<file path="src/rtl/i2s_tx_if.sv">
//------------------------------------------------------------------------------
// Module      : i2s_tx_if
// Description : Sample stream from the synthesizer into the I2S transmitter.
// Revision    : 1.0 - initial release
//------------------------------------------------------------------------------
`default_nettype none

interface i2s_tx_if #(
    parameter int DATA_WIDTH = 16
) ();
    logic signed [DATA_WIDTH-1:0] sample_in;
    logic                         sample_valid;
    logic                         sample_ready;

    modport master (
        output sample_in,
        output sample_valid,
        input  sample_ready
    );

    modport slave (
        input  sample_in,
        input  sample_valid,
        output sample_ready
    );
endinterface

`default_nettype wire

</file>
<file path="src/rtl/i2s_tx.sv">
//------------------------------------------------------------------------------
// Module      : i2s_tx
// Description : FIFO-buffered I2S transmitter; mono sample sent on both slots.
//               Define I2S_TX_HOLD_LAST_EN to repeat the last word on underrun.
// Revision    : 1.0 - initial release
//------------------------------------------------------------------------------
`default_nettype none

module i2s_tx #(
    parameter int DATA_WIDTH = 16,
    parameter int FIFO_DEPTH = 8,
    parameter int CLK_DIV    = 4
) (
    input  wire logic                          clk,
    input  wire logic                          rst,
    input  wire logic                          enable,
    input  wire logic                          clear_flags,
    i2s_tx_if.slave                            smp,
    output      logic [$clog2(FIFO_DEPTH):0]   fifo_level,
    output      logic                          overflow,
    output      logic                          underrun,
    output      logic                          i2s_bclk,
    output      logic                          i2s_lrclk,
    output      logic                          i2s_sdata
);

    localparam int c_ADDR_W = $clog2(FIFO_DEPTH);
    localparam int c_LVL_W  = c_ADDR_W + 1;
    localparam int c_DIV_W  = (CLK_DIV > 1) ? $clog2(CLK_DIV) : 1;
    localparam int c_BIT_W  = $clog2(2 * DATA_WIDTH);
    localparam int c_IDX_W  = (DATA_WIDTH > 1) ? $clog2(DATA_WIDTH) : 1;

    localparam logic [c_BIT_W-1:0] c_LAST_BIT = c_BIT_W'(2 * DATA_WIDTH - 1);
    localparam logic [c_BIT_W-1:0] c_SLOT     = c_BIT_W'(DATA_WIDTH);
    localparam logic [c_DIV_W-1:0] c_DIV_TOP  = c_DIV_W'(CLK_DIV - 1);
    localparam logic [c_LVL_W-1:0] c_FULL_LVL = c_LVL_W'(FIFO_DEPTH);

    logic [DATA_WIDTH-1:0] r_mem [FIFO_DEPTH];
    logic [c_ADDR_W-1:0]   r_wr_ptr;
    logic [c_ADDR_W-1:0]   r_rd_ptr;
    logic [c_LVL_W-1:0]    r_level;

    logic                  r_run;
    logic [c_DIV_W-1:0]    r_div_cnt;
    logic [c_BIT_W-1:0]    r_bit_cnt;
    logic [DATA_WIDTH-1:0] r_word;
    logic                  r_bclk;
    logic                  r_lrclk;
    logic                  r_sdata;
    logic                  r_overflow;
    logic                  r_underrun;

    logic                  w_full;
    logic                  w_empty;
    logic                  w_active;
    logic                  w_wrap;
    logic                  w_fall;
    logic                  w_frame_end;
    logic                  w_pop_req;
    logic                  w_pop;
    logic                  w_push;
    logic                  w_drop;
    logic                  w_starve;
    logic [c_BIT_W-1:0]    w_next_bit;
    logic [c_BIT_W-1:0]    w_off;
    logic [c_IDX_W-1:0]    w_idx;
    logic                  w_bit;
    logic [DATA_WIDTH-1:0] w_pop_word;

    assign w_full      = (r_level == c_FULL_LVL);
    assign w_empty     = (r_level == '0);
    // r_run delays the start by one cycle so BCLK first rises CLK_DIV edges
    // after enable is sampled; dropping enable still acts on the next edge.
    assign w_active    = enable && r_run;
    assign w_wrap      = w_active && (r_div_cnt == c_DIV_TOP);
    assign w_fall      = w_wrap && r_bclk;
    assign w_frame_end = (r_bit_cnt == c_LAST_BIT);
    assign w_pop_req   = w_fall && w_frame_end;
    assign w_pop       = w_pop_req && !w_empty;
    assign w_starve    = w_pop_req && w_empty;
    assign w_push      = smp.sample_valid && (!w_full || w_pop);
    assign w_drop      = smp.sample_valid && w_full && !w_pop;
    assign w_next_bit  = r_bit_cnt + c_BIT_W'(1);

    // The bit shown after a fall is selected by the pre-increment count,
    // folded onto a single slot since both slots carry the same word.
    always_comb begin
        w_off = (r_bit_cnt >= c_SLOT) ? (r_bit_cnt - c_SLOT) : r_bit_cnt;
        w_idx = c_IDX_W'(c_SLOT - c_BIT_W'(1) - w_off);
        w_bit = r_word[w_idx];
    end

    always_comb begin
        if (!w_empty) begin
            w_pop_word = r_mem[r_rd_ptr];
        end else begin
`ifdef I2S_TX_HOLD_LAST_EN
            w_pop_word = r_word;
`else
            w_pop_word = '0;
`endif
        end
    end

    always_ff @(posedge clk) begin
        if (w_push) begin
            r_mem[r_wr_ptr] <= smp.sample_in;
        end
    end

    always_ff @(posedge clk or posedge rst) begin
        if (rst) begin
            r_wr_ptr <= '0;
            r_rd_ptr <= '0;
            r_level  <= '0;
        end else begin
            if (w_push) begin
                r_wr_ptr <= r_wr_ptr + c_ADDR_W'(1);
            end
            if (w_pop) begin
                r_rd_ptr <= r_rd_ptr + c_ADDR_W'(1);
            end
            if (w_push && !w_pop) begin
                r_level <= r_level + c_LVL_W'(1);
            end else if (w_pop && !w_push) begin
                r_level <= r_level - c_LVL_W'(1);
            end
        end
    end

    always_ff @(posedge clk or posedge rst) begin
        if (rst) begin
            r_run     <= 1'b0;
            r_div_cnt <= '0;
            r_bit_cnt <= c_LAST_BIT;
            r_word    <= '0;
            r_bclk    <= 1'b0;
            r_lrclk   <= 1'b0;
            r_sdata   <= 1'b0;
        end else begin
            r_run <= enable;
            if (!enable) begin
                r_div_cnt <= '0;
                r_bit_cnt <= c_LAST_BIT;
                r_word    <= '0;
                r_bclk    <= 1'b0;
                r_lrclk   <= 1'b0;
                r_sdata   <= 1'b0;
            end else if (r_run) begin
                if (w_wrap) begin
                    r_div_cnt <= '0;
                    r_bclk    <= ~r_bclk;
                end else begin
                    r_div_cnt <= r_div_cnt + c_DIV_W'(1);
                end
                if (w_fall) begin
                    if (w_frame_end) begin
                        // Right-slot LSB of the outgoing word lands in slot 0.
                        r_bit_cnt <= '0;
                        r_word    <= w_pop_word;
                        r_sdata   <= r_word[0];
                        r_lrclk   <= 1'b0;
                    end else begin
                        r_bit_cnt <= w_next_bit;
                        r_sdata   <= w_bit;
                        r_lrclk   <= (w_next_bit >= c_SLOT);
                    end
                end
            end
        end
    end

    always_ff @(posedge clk or posedge rst) begin
        if (rst) begin
            r_overflow <= 1'b0;
            r_underrun <= 1'b0;
        end else begin
            if (w_drop) begin
                r_overflow <= 1'b1;
            end else if (clear_flags) begin
                r_overflow <= 1'b0;
            end
            if (w_starve) begin
                r_underrun <= 1'b1;
            end else if (clear_flags) begin
                r_underrun <= 1'b0;
            end
        end
    end

    assign smp.sample_ready = !w_full;
    assign fifo_level       = r_level;
    assign overflow         = r_overflow;
    assign underrun         = r_underrun;
    assign i2s_bclk         = r_bclk;
    assign i2s_lrclk        = r_lrclk;
    assign i2s_sdata        = r_sdata;

endmodule

`default_nettype wire

</file>
<file path="src/flat_wrapper.sv">
// flat-port wrapper written by rule: the top's interface ports become plain ports
module i2s_tx_flat 
#(
    parameter int DATA_WIDTH = 16,
    parameter int FIFO_DEPTH = 8,
    parameter int CLK_DIV    = 4
)
  (clk, rst, enable, clear_flags, fifo_level, overflow, underrun, i2s_bclk, i2s_lrclk, i2s_sdata, smp_sample_in, smp_sample_valid, smp_sample_ready);
  i2s_tx_if #(.DATA_WIDTH(DATA_WIDTH)) smp_i ();
  input  wire logic clk;
  input  wire logic rst;
  input  wire logic enable;
  input  wire logic clear_flags;
  output      logic [$clog2(FIFO_DEPTH):0] fifo_level;
  output      logic overflow;
  output      logic underrun;
  output      logic i2s_bclk;
  output      logic i2s_lrclk;
  output      logic i2s_sdata;
  input wire logic [$bits(smp_i.sample_in)-1:0] smp_sample_in;
  input wire logic [$bits(smp_i.sample_valid)-1:0] smp_sample_valid;
  output wire logic [$bits(smp_i.sample_ready)-1:0] smp_sample_ready;
  assign smp_i.sample_in = smp_sample_in;
  assign smp_i.sample_valid = smp_sample_valid;
  assign smp_sample_ready = smp_i.sample_ready;
  i2s_tx #(.DATA_WIDTH(DATA_WIDTH), .FIFO_DEPTH(FIFO_DEPTH), .CLK_DIV(CLK_DIV)) u_core (.clk(clk), .rst(rst), .enable(enable), .clear_flags(clear_flags), .smp(smp_i), .fifo_level(fifo_level), .overflow(overflow), .underrun(underrun), .i2s_bclk(i2s_bclk), .i2s_lrclk(i2s_lrclk), .i2s_sdata(i2s_sdata));
endmodule
</file>
<file path="config.mk">
export PLATFORM = asap7
export DESIGN_NAME = i2s_tx_flat
export DESIGN_NICKNAME = d
export VERILOG_FILES = /design/src/rtl/i2s_tx_if.sv /design/src/rtl/i2s_tx.sv /design/src/flat_wrapper.sv
export SDC_FILE = /design/constraint.sdc
export NUM_CORES = 1
export LEC_CHECK = 0
export ABC_CLOCK_PERIOD_IN_PS = 510
export BUFFER_PORTS_ARGS = -buffer_cell BUFx2_ASAP7_75t_R
export CORE_UTILIZATION = 53
export CORNER = TC
export DETAILED_ROUTE_END_ITERATION = 8
export PLACE_DENSITY_LB_ADDON = 0.12
export RECOVER_POWER = 50
export SKIP_LAST_GASP = 1
export SYNTH_ARGS = -nofsm -noshare
export SYNTH_HDL_FRONTEND = slang
export SYNTH_SLANG_ARGS = --single-unit
export TNS_END_PERCENT = 50
</file>
<file path="constraint.sdc">
# times in ps, capacitances in fF
create_clock -name clk -period 510 [get_ports clk]
set_input_delay 25.5 -clock clk [delete_from_list [all_inputs] [get_ports clk]]
set_output_delay 25.5 -clock clk [all_outputs]
set_load 2 [all_outputs]
</file>
# After elaboration in Yosys (flattened, before gate mapping)
# Memories as Yosys holds them, arrays and structs flattened.
# Index checks and enable logic that the tools add are counted.
# totals
reg_bits,39
ram_bits,128
inputBits,21
out_inout_bits,10
elab_cells,88
memories,1
# mem_list
name,depth,width,rd,rd_ports_with_merged_regs,write_ports,line_no,text
u_core.r_mem,8,16,1,0,1,i2s_tx.sv:38,logic [DATA_WIDTH-1:0] r_mem [FIFO_DEPTH];
# classes
add_sub_neg,8
n_lt_le_gt_ge,3
eq_ne,7
mux,33
n_bitwise,1
reduce_logical,23
# op_table
op,n
two-way mux 16 bit,5
two-way mux 5 bit,4
two-way mux 1 bit,17
two-way mux 4 bit,3
logical AND 1 bit,11
>= comparator 5 bit (second input constant),2
inequality test 2 x 1 -> 1 bit (second input constant),4
subtractor 4 x 1 -> 4 bit (second input constant),2
adder 3 x 1 -> 3 bit (second input constant),2
two-way mux 2 bit,3
nonzero test 2 bit,3
adder 5 x 1 -> 5 bit (second input constant),1
== test 5 bit (second input constant),1
< comparator 4 x 5 -> 1 bit (second input constant),1
adder 4 x 1 -> 4 bit (second input constant),1
binary-select mux 1 bit (select 4 bit),1
== test 4 bit (second input constant),1
zero test 1 bit,4
zero test 4 bit,1
AND reduction 2 bit,2
subtractor 4 bit (first input constant),1
AND reduction 3 bit,1
adder 2 x 1 -> 2 bit (second input constant),1
== test 2 bit (second input constant),1
2 further kinds,2

# Logic depth before layout (Yosys ltp)
# Gate-level depths: netlist of run 1.
# depth
ltp_word,11
depth_mapped,12
depth_no_buf,8

# Worst setup path after synthesis of run 1
# OpenSTA, ideal clock, no wires.
# synth_path
kind,flip-flop to flip-flop
startpoint,register u_core.r_bit_cnt[2]
endpoint,register u_core.r_level[2] (netlist: u_core.fifo_level[2])
setup_ps,8.6
arrival_time_ps,405.6
required_time_ps,501.4
slack_ps,95.8
stages_incl_launch_ff,13
path_buffers,4
synth_period_minus_slack_ps,414.2
path_cell_list,DFFASRHQNx1 > BUFx4f > OR5x1 > OR4x1 > BUFx6f > NOR2x1 > BUFx3 > BUFx2 > NOR2x1 > FAx1 > OR3x1 > OA31x2 > XNOR2x2
# synth_between
elab_chain_cells,8
word_cells_on_any_way,11
cone_classes,1 x eq/ne; 1 x mux; 9 x reduce/logical
# synth_lines
element,line_no,text
start: declaration,i2s_tx.sv:45,logic [c_BIT_W-1:0] r_bit_cnt;
start signal: assignment,i2s_tx.sv:135,r_bit_cnt <= c_LAST_BIT;
start signal: assignment,i2s_tx.sv:144,r_bit_cnt <= c_LAST_BIT;
start signal: assignment,i2s_tx.sv:164,r_bit_cnt <= w_next_bit;
== test 5 bit *,i2s_tx.sv:77,assign w_frame_end = (r_bit_cnt == c_LAST_BIT);
logical AND 1 bit *,i2s_tx.sv:78,assign w_pop_req = w_fall && w_frame_end;
logical AND 1 bit *,i2s_tx.sv:79,assign w_pop = w_pop_req && !w_empty;
logical OR 1 bit,i2s_tx.sv:81,assign w_push = smp.sample_valid && (!w_full || w_pop);
logical AND 1 bit,i2s_tx.sv:81,
zero test 1 bit,i2s_tx.sv:125,end else if (w_pop && !w_push) begin
logical AND 1 bit,i2s_tx.sv:125,
nonzero test 2 bit (no source line),--,
end signal: assignment,i2s_tx.sv:124,r_level <= r_level + c_LVL_W'(1);
end signal: assignment,i2s_tx.sv:126,r_level <= r_level - c_LVL_W'(1);
end: declaration,i2s_tx.sv:41,logic [c_LVL_W-1:0] r_level;
# Mark *: on every way between the ends. The rest lies on a longest branch, timed or not.
# A chain may end at the register's enable or synchronous reset.

# Worst setup path after layout of run 1
# layout_path
startpoint,register u_core.r_bit_cnt[2]
endpoint,memory u_core.r_mem[7][15]
# layout_between
elab_chain_cells,7
# layout_lines
element,line_no,text
== test 5 bit,i2s_tx.sv:77,
logical AND 1 bit,i2s_tx.sv:78,
logical AND 1 bit,i2s_tx.sv:79,
logical OR 1 bit,i2s_tx.sv:81,
logical AND 1 bit,i2s_tx.sv:81,
two-way mux 1 bit,i2s_tx.sv:106,if (w_push) begin
two-way mux 1 bit (not written as such),i2s_tx.sv:107,r_mem[r_wr_ptr] <= smp.sample_in;
end: declaration,i2s_tx.sv:38,
# Every way passes these cells.

==> metrics.md, run 1 <==
| Metric | Value |
|---|---|
| Share of the synthesized area in the top cell type | `32.0%` |
| Final setup vio count | `0` |
| Pre-antenna DRT Iters | `4` |
| Endpoint required time on the critical path | `581 ps` |
| Max-Slew Margin vs Limit | `28.6%` |
| Final-report hold violation count | `0` |
| Iter 0 DRT Violations | `135` |
| Routed WL per cell | `1.86 um` |
| Die W | `16.8 um` |
| GRT Max-Usage Layer | `M2` |
| Vias in the first global route | `7,194` |
| Min setup slack post-route | `106 ps` |
| Critical path buffer and inverter count | `1` |
| I/O Buffers | `30` |
| Total wirelength of the detailed-routed design | `2.06 mm` |
| Num rows | `54` |
| Crit-path max cell delay | `89 ps` |
| R2r startpoint | `u_core.r_bit_cnt[2]` |
| Global-route usage over all layers | `9.20%` |
| Number of buffers on the longest clock path | `2` |
| Peak VDD IR | `3720 uV` |
| Setup TNS Final | `0 ps` |
| Avg Synthesized Cell Area | `0.130 um2` |
| Core Footprint | `216 um2` |
| Diodes inserted | `0` |
| Hold bufs inserted after CTS | `43` |
| Nature of the critical path endpoint | `flip-flop` |
| Amount of wire on M3 after detailed routing | `1.03 mm` |
| Detail-routed via count per cell | `6.92` |
| Run status | `complete, no violations` |
| Number of post-CTS setup repair buffers | `0` |
| Routed length on M2 | `852 um` |
| Post-DP HPWL | `1.31 mm` |
| Worst-Skew Late Latency | `86 ps` |
| Height of the chip | `16.8 um` |
| Crit Reg-Reg Endpoint | `u_core.r_mem[7][15]` |
| CTS root buf | `BUFx4_ASAP7_75t_R` |
| Post-Route Skew | `5.70 ps` |
| Period utilization | `79.2%` |
| Remaining Overflow, GRT | `0` |
| Area of the die | `284 um2` |
| Cell type of the slowest stage on the worst timing path | `DFFASRHQNx1_ASAP7_75t_R` |
| Flop2flop setup slack | `106 ps` |
| GR Util M2 | `21.4%` |
| Cell with the most instances after synthesis | `NAND2x1_ASAP7_75t_R` |
| Filler cell count | `1,132` |
| Drt drc | `0` |
| Critical path data arrival time | `474 ps` |
| Worst setup slack before clock tree synthesis | `120 ps` |
| Routed M4 length | `156 um` |
| Critical path startpoint category | `flip-flop` |
| Number of flip-flops and latches in the synthesized netlist | `167` |
| Post-synthesis sequential area ratio | `44.7%` |
| Clock tree from TritonCTS | `built` |
| Synth Cell Area | `117 um2` |
| Remaining antenna violation count after routing | `0` |
| Number of library cell types mapped by synthesis | `33` |
| Share of cells above drive strength 1 | `35.1%` |
| Synth-to-Final Area Change | `11.8%` |
| P_leak | `0.106 uW` |
| First-pass GRT wire length | `3.39 mm` |
| Ports placed on the boundary | `31` |
| Top cells by area in the synthesized netlist | `DFFHQNx1_ASAP7_75t_R (32%), NAND2x1_ASAP7_75t_R (14%), OA21x2_ASAP7_75t_R (13%)` |
| Dominant register cell in the synthesized netlist | `DFFHQNx1_ASAP7_75t_R` |
| Fraction of M3 tracks used by global routing | `19.1%` |
| Power density over the cells | `13,100 mW/mm2` |
| Total CTS buffers | `17` |
| Clock edge transition at the registers on the reported setup and hold paths | `16 ps` |
| Slew at the pin closest to its max-slew limit | `229 ps` |
| Post-synthesis async set-or-reset flop share | `23.4%` |
| Logic depth of the worst register-to-register path | `6` |
| Final-stage net count | `1,007` |
| Synth cell count leaders | `NAND2x1_ASAP7_75t_R (187), OA21x2_ASAP7_75t_R (147), DFFHQNx1_ASAP7_75t_R (128)` |
| Count of pins over their slew limit | `0` |
| Grt M4 use | `2.41%` |
| Crit-path max FO | `32` |
| Final RePlAce weighted congestion | `0.582` |
| Cell count after synthesis | `895` |
| Count of vias placed by the detailed router | `7,649` |
| Peak Freq | `2480 MHz` |
| Path category of the worst min-delay check | `primary input to asynchronous set/reset pin` |
| Crit path time final | `404 ps` |
| Library cell occupying the most area in the post-synthesis netlist | `DFFHQNx1_ASAP7_75t_R` |
| Effective utilization at floorplan | `54.1%` |
| Clock sink count | `167` |
| Max-capacitance violation count | `0` |
| Largest net degree at the start of global routing | `37` |
| Count of synthesis-stage warnings from yosys | `1` |
| Crit-path cells | `OR5x1 > OR4x1 > BUFx2 > AO21x2 > NAND2x1 > OA21x2` |
| Post-cts repair resize count | `0` |
| Setup repair after global routing missed its margin | `no` |
| Type of the setup path with the least slack | `flip-flop to flip-flop` |
| Cell class contributing the biggest share of worst-path delay | `simple AND/OR/NAND/NOR gates` |
| Number of levels the H-tree was split into | `4` |
[layout by cell type (no fill, tap or decap), drive strengths merged, types with 7 or more instances in the layout]
cell type and count:
OR4 8, BUF 121, NAND2 188, AND3 8
DFFASRHQN 39, OA21 147, AND2 7, TIEHI 39
NOR2 29, INV 103, AO21 77, OA211 53
DFFHQN 128, XNOR2 9, OR3 15
[stage by stage]
stage	hold slack [ps]	instances	instance area, um2	utilization (%)	power (uW)
finish	5.36	1106	130	60.5	1700
global route	1.95	1106	130	60.5	1760
global placement	39.2	1031	121	55.9	1290
floorplan	15.1	933	118	-	1250
detailed placement	39.5	1031	121	55.9	1300
CTS	3.12	1106	131	60.5	1710
[cells by family (layout without fill, tap and decap cells)]
| family | Yosys count | in the layout | share of synthesized area (%) |
|---|---|---|---|
| compound gates | 290 | 290 | 25.3 |
| fa+ha+maj | 1 | 1 | 0.175 |
| xor+xnor | 11 | 11 | 1.52 |
| other cells | 1 | 39 | 0.0375 |
| flops | 167 | 167 | 44.7 |
| buf+inv | 160 | 225 | 8.10 |
| simple gates | 265 | 265 | 20.2 |
[area by class of cell]
type | count | area, um2 | area share [%]
Clock buffer | 25 | 5.90 | 4.53
Clock inverter | 7 | 0.933 | 0.715
Inverter | 97 | 4.24 | 3.25
Multi-Input combinational cell | 567 | 55.1 | 42.2
Sequential cell | 167 | 52.1 | 39.9
Tap cell | 108 | 3.15 | 2.41
Tie cell | 39 | 1.71 | 1.31
Timing Repair Buffer | 96 | 7.32 | 5.61
[worst min-delay path, cell delays in order]
cell	delay, ps
BUFx2_ASAP7_75t_R	15
BUFx2_ASAP7_75t_R	17
INVx1_ASAP7_75t_R	76
[power by group]
part | total (uW) | internal, uW | switching [uW]
Combinational | 541 | 320 | 220
Clock | 412 | 255 | 157
Sequential | 751 | 630 | 121
[state kept, by name, indices dropped and copies added, names as in the netlist, 2 cells and up]
signal	flops
u_core.r_mem	128
u_core.r_div_cnt	2
u_core.fifo_level	4
u_core.r_wr_ptr	3
u_core.r_rd_ptr	3
u_core.r_word	16
u_core.r_bit_cnt	5
[worst max path at each step]
stage	startpoint	to	slack [ps]	depth (start not counted)
after CTS	u_core.r_bit_cnt[2]	u_core.fifo_level[2]	116	8
after detailed placement	u_core.r_bit_cnt[2]	u_core.fifo_level[2]	120	8
after floorplan	u_core.r_bit_cnt[2]	u_core.fifo_level[2]	96	12
final	u_core.r_bit_cnt[2]	u_core.r_mem[7][15]	106	6
after global routing	u_core.r_bit_cnt[1]	u_core.fifo_level[2]	94	9
after global placement	u_core.r_bit_cnt[2]	u_core.fifo_level[2]	125	8
[metal layers]
metal / share of wire [%] / vias to the layer above
M5: 1.3 / 0
M3: 50 / 334
M1: - / 3081
M6: 0 / 0
M7: 0 / -
M2: 41 / 4205
M4: 7.6 / 29
Power figures use the tool's default switching activity.
==> run 2, diff against run 1 <==
ABC_CLOCK_PERIOD_IN_PS = 380   (was 510)
clock period = 380 ps   (was 510 ps; I/O delays follow)
==> run 2 against run 1 <==
Combinational power rose by 38%. Sequential share of layout area fell by 0.48 points. Clock power rose by 24%. Critical path depth rose by 1. Maximum frequency rose by 14%. Wire length rose by 7.0%. First-iteration DRC count rose by 46%. Sequential cell count did not move. Largest power group unchanged.
==> metrics.md, run 2 (same netlist as run 1, synthesis figures left out) <==
| Metric | Value |
|---|---|
| Remaining Overflow, GRT | `0` |
| Number of post-CTS setup repair buffers | `0` |
| Effective utilization at floorplan | `54.1%` |
| Routed M4 length | `170 um` |
| Flop2flop setup slack | `26 ps` |
| Crit path time final | `354 ps` |
| Path category of the worst min-delay check | `primary input to flip-flop` |
| Setup TNS Final | `0 ps` |
| Count of vias placed by the detailed router | `7,961` |
| Share of cells above drive strength 1 | `36.5%` |
| Ports placed on the boundary | `31` |
| Tot Pwr | `2260 uW` |
| Remaining antenna violation count after routing | `0` |
| Pre-antenna DRT Iters | `4` |
| Number of flip-flops in the largest register | `128` |
| Nature of the critical path endpoint | `flip-flop` |
| Area of the die | `284 um2` |
| I/O Buffers | `30` |
| Final hold slack | `1.71 ps` |
| Clock sink count | `167` |
| Global-route usage over all layers | `9.73%` |
| Count of pins over their slew limit | `0` |
| Commonest cells after routing, fill and taps aside | `NAND2x1_ASAP7_75t_R (187), OA21x2_ASAP7_75t_R (147), DFFHQNx1_ASAP7_75t_R (128)` |
| Peak VDD IR | `5180 uV` |
| Endpoint required time on the critical path | `446 ps` |
| Sw Share | `30.5%` |
| Die W | `16.8 um` |
| Combinational Power Share | `32.9%` |
| Drt drc | `0` |
| Internal Dissipation | `1570 uW` |
| Most flop-heavy register | `u_core.r_mem` |
| Max-Slew Margin vs Limit | `42.2%` |
| Worst min-delay path endpoint | `u_core.r_mem[7][13]` |
| CTS root buf | `BUFx4_ASAP7_75t_R` |
| Slew at the pin closest to its max-slew limit | `185 ps` |
| Final-report hold violation count | `0` |
| Period utilization | `93.2%` |
| Final-stage net count | `1,030` |
| Peak Freq | `2820 MHz` |
| Setup repair after global routing missed its margin | `no` |
| Core Footprint | `216 um2` |
| Clock tree from TritonCTS | `built` |
| Fin util | `61.2%` |
| Power dissipated by switching net loads | `690 uW` |
| Most common library cell in the layout ignoring fill and taps | `NAND2x1_ASAP7_75t_R` |
| Routed WL per cell | `1.95 um` |
| Total CTS buffers | `17` |
| R2r startpoint | `u_core.r_div_cnt[0]` |
| Hold path start | `smp_sample_in[13]` |
| Detail-routed via count per cell | `7.05` |
| Iter 0 DRT Violations | `197` |
| Routed length on M2 | `874 um` |
| Height of the chip | `16.8 um` |
| Clock edge transition at the registers on the reported setup and hold paths | `20 ps` |
| Number of buffers on the longest clock path | `2` |
| Logic depth of the worst register-to-register path | `7` |
| Worst-Skew Late Latency | `86 ps` |
| First-pass GRT wire length | `3.58 mm` |
| Run status | `complete, no violations` |
| Type of the setup path with the least slack | `flip-flop to flip-flop` |
| Cell depth of the worst min-delay path | `4` |
| Synth-to-Final Area Change | `13.2%` |
| Num rows | `54` |
| Final RePlAce weighted congestion | `0.577` |
| Number of levels the H-tree was split into | `4` |
| Registers with the highest flip-flop counts | `u_core.r_mem x128, u_core.r_word x16, u_core.r_bit_cnt x5` |
| Critical path startpoint category | `flip-flop` |
| Final setup vio count | `0` |
| Post-DP HPWL | `1.38 mm` |
| Non-filler instance count after layout | `1,129` |
| Amount of wire on M3 after detailed routing | `1.13 mm` |
| Power density over the cells | `17,100 mW/mm2` |
| Post-Route Skew | `6.22 ps` |
| Vias in the first global route | `7,386` |
| Reg power frac | `44.5%` |
| Total wirelength of the detailed-routed design | `2.21 mm` |
| P_leak | `0.108 uW` |
| Crit Reg-Reg Endpoint | `u_core.fifo_level[2]` |
| Filler cell count | `1,147` |
| Largest net degree at the start of global routing | `99` |
| Critical path data arrival time | `421 ps` |
| Number of instances in the placed design | `1,038` |
| Diodes inserted | `0` |
| Max-capacitance violation count | `0` |
| Clk pwr share | `22.6%` |
| Crit-path max FO | `20` |
==> run 2: critical path, cell delays in order, from the launching register on <==
cell,delay [ps]
DFFASRHQNx1_ASAP7_75t_R,70
OR3x1_ASAP7_75t_R,46
OR4x1_ASAP7_75t_R,48
BUFx3_ASAP7_75t_R,30
NOR2x1_ASAP7_75t_R,22
BUFx2_ASAP7_75t_R,53
OA31x2_ASAP7_75t_R,42
XNOR2x2_ASAP7_75t_R,23
==> run 2: area by class of cell <==
cell class | count | area (um2) | share of cell area, %
timing repair buffer | 119 | 9.33 | 7.07
tie | 39 | 1.71 | 1.29
clock buffer | 22 | 4.86 | 3.68
tap | 108 | 3.15 | 2.38
inverter | 97 | 4.24 | 3.21
sequential | 167 | 52.1 | 39.5
clock inverter | 10 | 1.52 | 1.15
multi-input combinational | 567 | 55.1 | 41.8
==> run 2: worst max-delay path by stage <==
stage	from	endpoint	slack, ps	depth (start not counted)
floorplan	u_core.r_bit_cnt[2]	u_core.fifo_level[2]	1	12
CTS	u_core.r_div_cnt[0]	u_core.fifo_level[2]	34	9
global route	u_core.r_div_cnt[0]	u_core.fifo_level[2]	14	7
global placement	u_core.r_run	u_core.fifo_level[2]	42	9
detailed placement	u_core.r_run	u_core.fifo_level[2]	38	9
finish	u_core.r_div_cnt[0]	u_core.fifo_level[2]	26	7
==> run 2: routing by layer <==
metal  share of wire [%]  GRT usage (%)
M7                     0              0
M6                     0              0
M5                   1.4           1.89
M4                   7.7           2.09
M3                    51           20.5
M2                    40           22.6
==> run 2: repair_timing <==
item                       in CTS  in global routing
resized for setup               0                  0
hold buffers                   53                  6
hold endpoints to repair      157                 16
setup endpoints to repair       0                  0
==> run 2: through the flow <==
stage	area (um2)	setup WS, ps
6_report	132	25.8
5_1_grt	132	13.5
2_1_floorplan	119	1.29
3_3_place_gp	122	42.0
3_5_place_dp	122	37.6
4_1_cts	132	34.1
==> run 2: power groups by stage <==
| stage | combinational (uW) | clock [uW] | sequential, uW |
|---|---|---|---|
| after CTS | 747 | 514 | 1010 |
| after floorplan | 673 | 0 | 1000 |
| after detailed placement | 727 | 0 | 1020 |
| after global placement | 717 | 0 | 1020 |
| after global routing | 783 | 531 | 1020 |
| final | 746 | 511 | 1010 |
==> run 3, diff against run 2 <==
RECOVER_POWER = not set   (was 50)
SLEW_MARGIN = 20   (was not set)
==> run 3 against run 2 <==
Via count down 0.35%. Largest cell class unchanged. Maximum frequency up 2.2%. Critical path type unchanged. Worst hold slack about the same. Cell area up 0.20%. Wire length down 0.18%. Highest routed layer unchanged.
==> metrics.md, run 3 (same netlist as run 1, synthesis figures left out) <==
| Metric | Value |
|---|---|
| Run status | `complete, no violations` |
| Post-Route Skew | `6.22 ps` |
| Filler cell count | `1,139` |
| Number of buffers on the longest clock path | `2` |
| Power density over the cells | `17,100 mW/mm2` |
| Endpoint required time on the critical path | `453 ps` |
| Count of pins over their slew limit | `0` |
| Crit-path max FO | `16` |
| Most common library cell in the layout ignoring fill and taps | `NAND2x1_ASAP7_75t_R` |
| Internal Dissipation | `1580 uW` |
| Global-route usage over all layers | `9.73%` |
| Drt drc | `0` |
| Num rows | `54` |
| Height of the chip | `16.8 um` |
| CTS root buf | `BUFx4_ASAP7_75t_R` |
| Synth-to-Final Area Change | `13.4%` |
| Most flop-heavy register | `u_core.r_mem` |
| Setup repair after global routing missed its margin | `no` |
| Cell type of the slowest stage on the worst timing path | `DFFASRHQNx1_ASAP7_75t_R` |
| Peak Freq | `2890 MHz` |
| Non-filler instance count after layout | `1,129` |
| Crit path time final | `347 ps` |
| Effective utilization at floorplan | `54.1%` |
| Diodes inserted | `0` |
| Type of the setup path with the least slack | `flip-flop to flip-flop` |
| Remaining Overflow, GRT | `0` |
| Crit-path max cell delay | `72 ps` |
| Die W | `16.8 um` |
| Clk pwr share | `22.5%` |
| Core Footprint | `216 um2` |
| Peak VDD IR | `5180 uV` |
| Nature of the critical path endpoint | `flip-flop` |
| Vias in the first global route | `7,386` |
| I/O Buffers | `30` |
| Largest net degree at the start of global routing | `99` |
| Routed WL per cell | `1.95 um` |
| Combinational Power Share | `33.0%` |
| Remaining antenna violation count after routing | `0` |
| P_leak | `0.109 uW` |
| Iter 0 DRT Violations | `186` |
| Sw Share | `30.5%` |
| Critical path startpoint category | `flip-flop` |
| Number of levels the H-tree was split into | `4` |
| Max-capacitance violation count | `0` |
| Pre-antenna DRT Iters | `4` |
| Final-stage net count | `1,030` |
| Slew at the pin closest to its max-slew limit | `184 ps` |
| Share of cells above drive strength 1 | `36.7%` |
| First-pass GRT wire length | `3.58 mm` |
| Area of the die | `284 um2` |
| Total wirelength of the detailed-routed design | `2.20 mm` |
| Ports placed on the boundary | `31` |
| Number of instances in the placed design | `1,038` |
| Setup TNS Final | `0 ps` |
| Max-Slew Margin vs Limit | `42.6%` |
| Total CTS buffers | `17` |
| Final setup vio count | `0` |
| Registers with the highest flip-flop counts | `u_core.r_mem x128, u_core.r_word x16, u_core.r_bit_cnt x5` |
| Period utilization | `91.2%` |
| Final RePlAce weighted congestion | `0.577` |
| Clock sink count | `167` |
| Number of post-CTS setup repair buffers | `0` |
| Path category of the worst min-delay check | `primary input to flip-flop` |
| Reg power frac | `44.5%` |
| Crit-path cells | `OR3x1 > OR4x1 > BUFx3 > AO21x1 > BUFx3 > NAND2x1 > OA21x2 > BUFx2` |
| Final-report hold violation count | `0` |
| Number of flip-flops in the largest register | `128` |
| Detail-routed via count per cell | `7.03` |
| Cell seen most often among critical-path stages | `BUFx3_ASAP7_75t_R` |
| Clock edge transition at the registers on the reported setup and hold paths | `20 ps` |
| Clock tree from TritonCTS | `built` |
| Post-DP HPWL | `1.38 mm` |
| Count of vias placed by the detailed router | `7,933` |
| Critical path data arrival time | `419 ps` |
| Power dissipated by switching net loads | `691 uW` |
| Worst-Skew Late Latency | `86 ps` |
| Commonest cells after routing, fill and taps aside | `NAND2x1_ASAP7_75t_R (187), OA21x2_ASAP7_75t_R (147), DFFHQNx1_ASAP7_75t_R (128)` |
[run 3: worst paths after layout]
| kind | from | end | slack (ps) | cells after the start |
|---|---|---|---|---|
| max in group asynchronous | rst | u_core.r_bit_cnt[3] | 312 | 6 |
| min | smp_sample_in[13] | u_core.r_mem[7][13] | 2 | 4 |
| max reg2reg | u_core.r_run | u_core.r_mem[0][9] | 33 | 8 |
| max | u_core.r_run | u_core.r_mem[0][9] | 33 | 8 |
| min in group asynchronous | rst | u_core.fifo_level[3] | 15 | 6 |
| min reg2reg | u_core.r_mem[4][12] | u_core.r_mem[4][12] | 66 | 2 |
[run 3: through the flow]
stage | hold slack (ps) | setup WS, ps | area [um2] | power [uW] | utilization [%]
after floorplan | 8.62 | 1.29 | 119 | 1680 | -
after CTS | 0.0341 | 34.1 | 132 | 2270 | 61.1
final | 1.69 | 33.4 | 132 | 2270 | 61.3
after detailed placement | 33.0 | 37.6 | 122 | 1750 | 56.4
after global routing | 0.0125 | 21.9 | 132 | 2340 | 61.3
after global placement | 32.6 | 42.0 | 122 | 1740 | 56.4
[run 3: area by class of cell]
cell class                 instances  area (um2)  area share, %
clock inverter                    10        1.52           1.15
timing repair buffer             119        9.52           7.20
tie                               39        1.71           1.29
multi-input combinational        567        55.2           41.7
inverter                          97        4.24           3.21
sequential                       167        52.1           39.4
tap                              108        3.15           2.38
clock buffer                      22        4.86           3.67
[run 3: what timing repair did]
action                    CTS  global route
hold endpoints to repair  157            16
hold buffers               53             6
gates resized for setup     0             0
[run 3: critical path, delay by kind of cell (launching register included)]
family | cells | cell delay, ps
compound gates | 2 | 52
flops | 1 | 72
buf+inv | 3 | 86
simple gates | 3 | 116
[run 3: power by group through the flow]
stage               Sequential (uW)  Clock [uW]  Combinational [uW]
global route                   1020         531                 786
CTS                            1010         514                 747
floorplan                      1000           0                 673
detailed placement             1020           0                 727
finish                         1010         511                 748
global placement               1020           0                 717
[run 3: layer usage]
metal	wire, um	GRT usage (%)	vias up
M7	0	0	-
M6	0	0	0
M5	31	1.89	0
M4	169	2.09	35
M3	1130	20.5	371
M2	874	22.6	4401
M1	-	-	3126
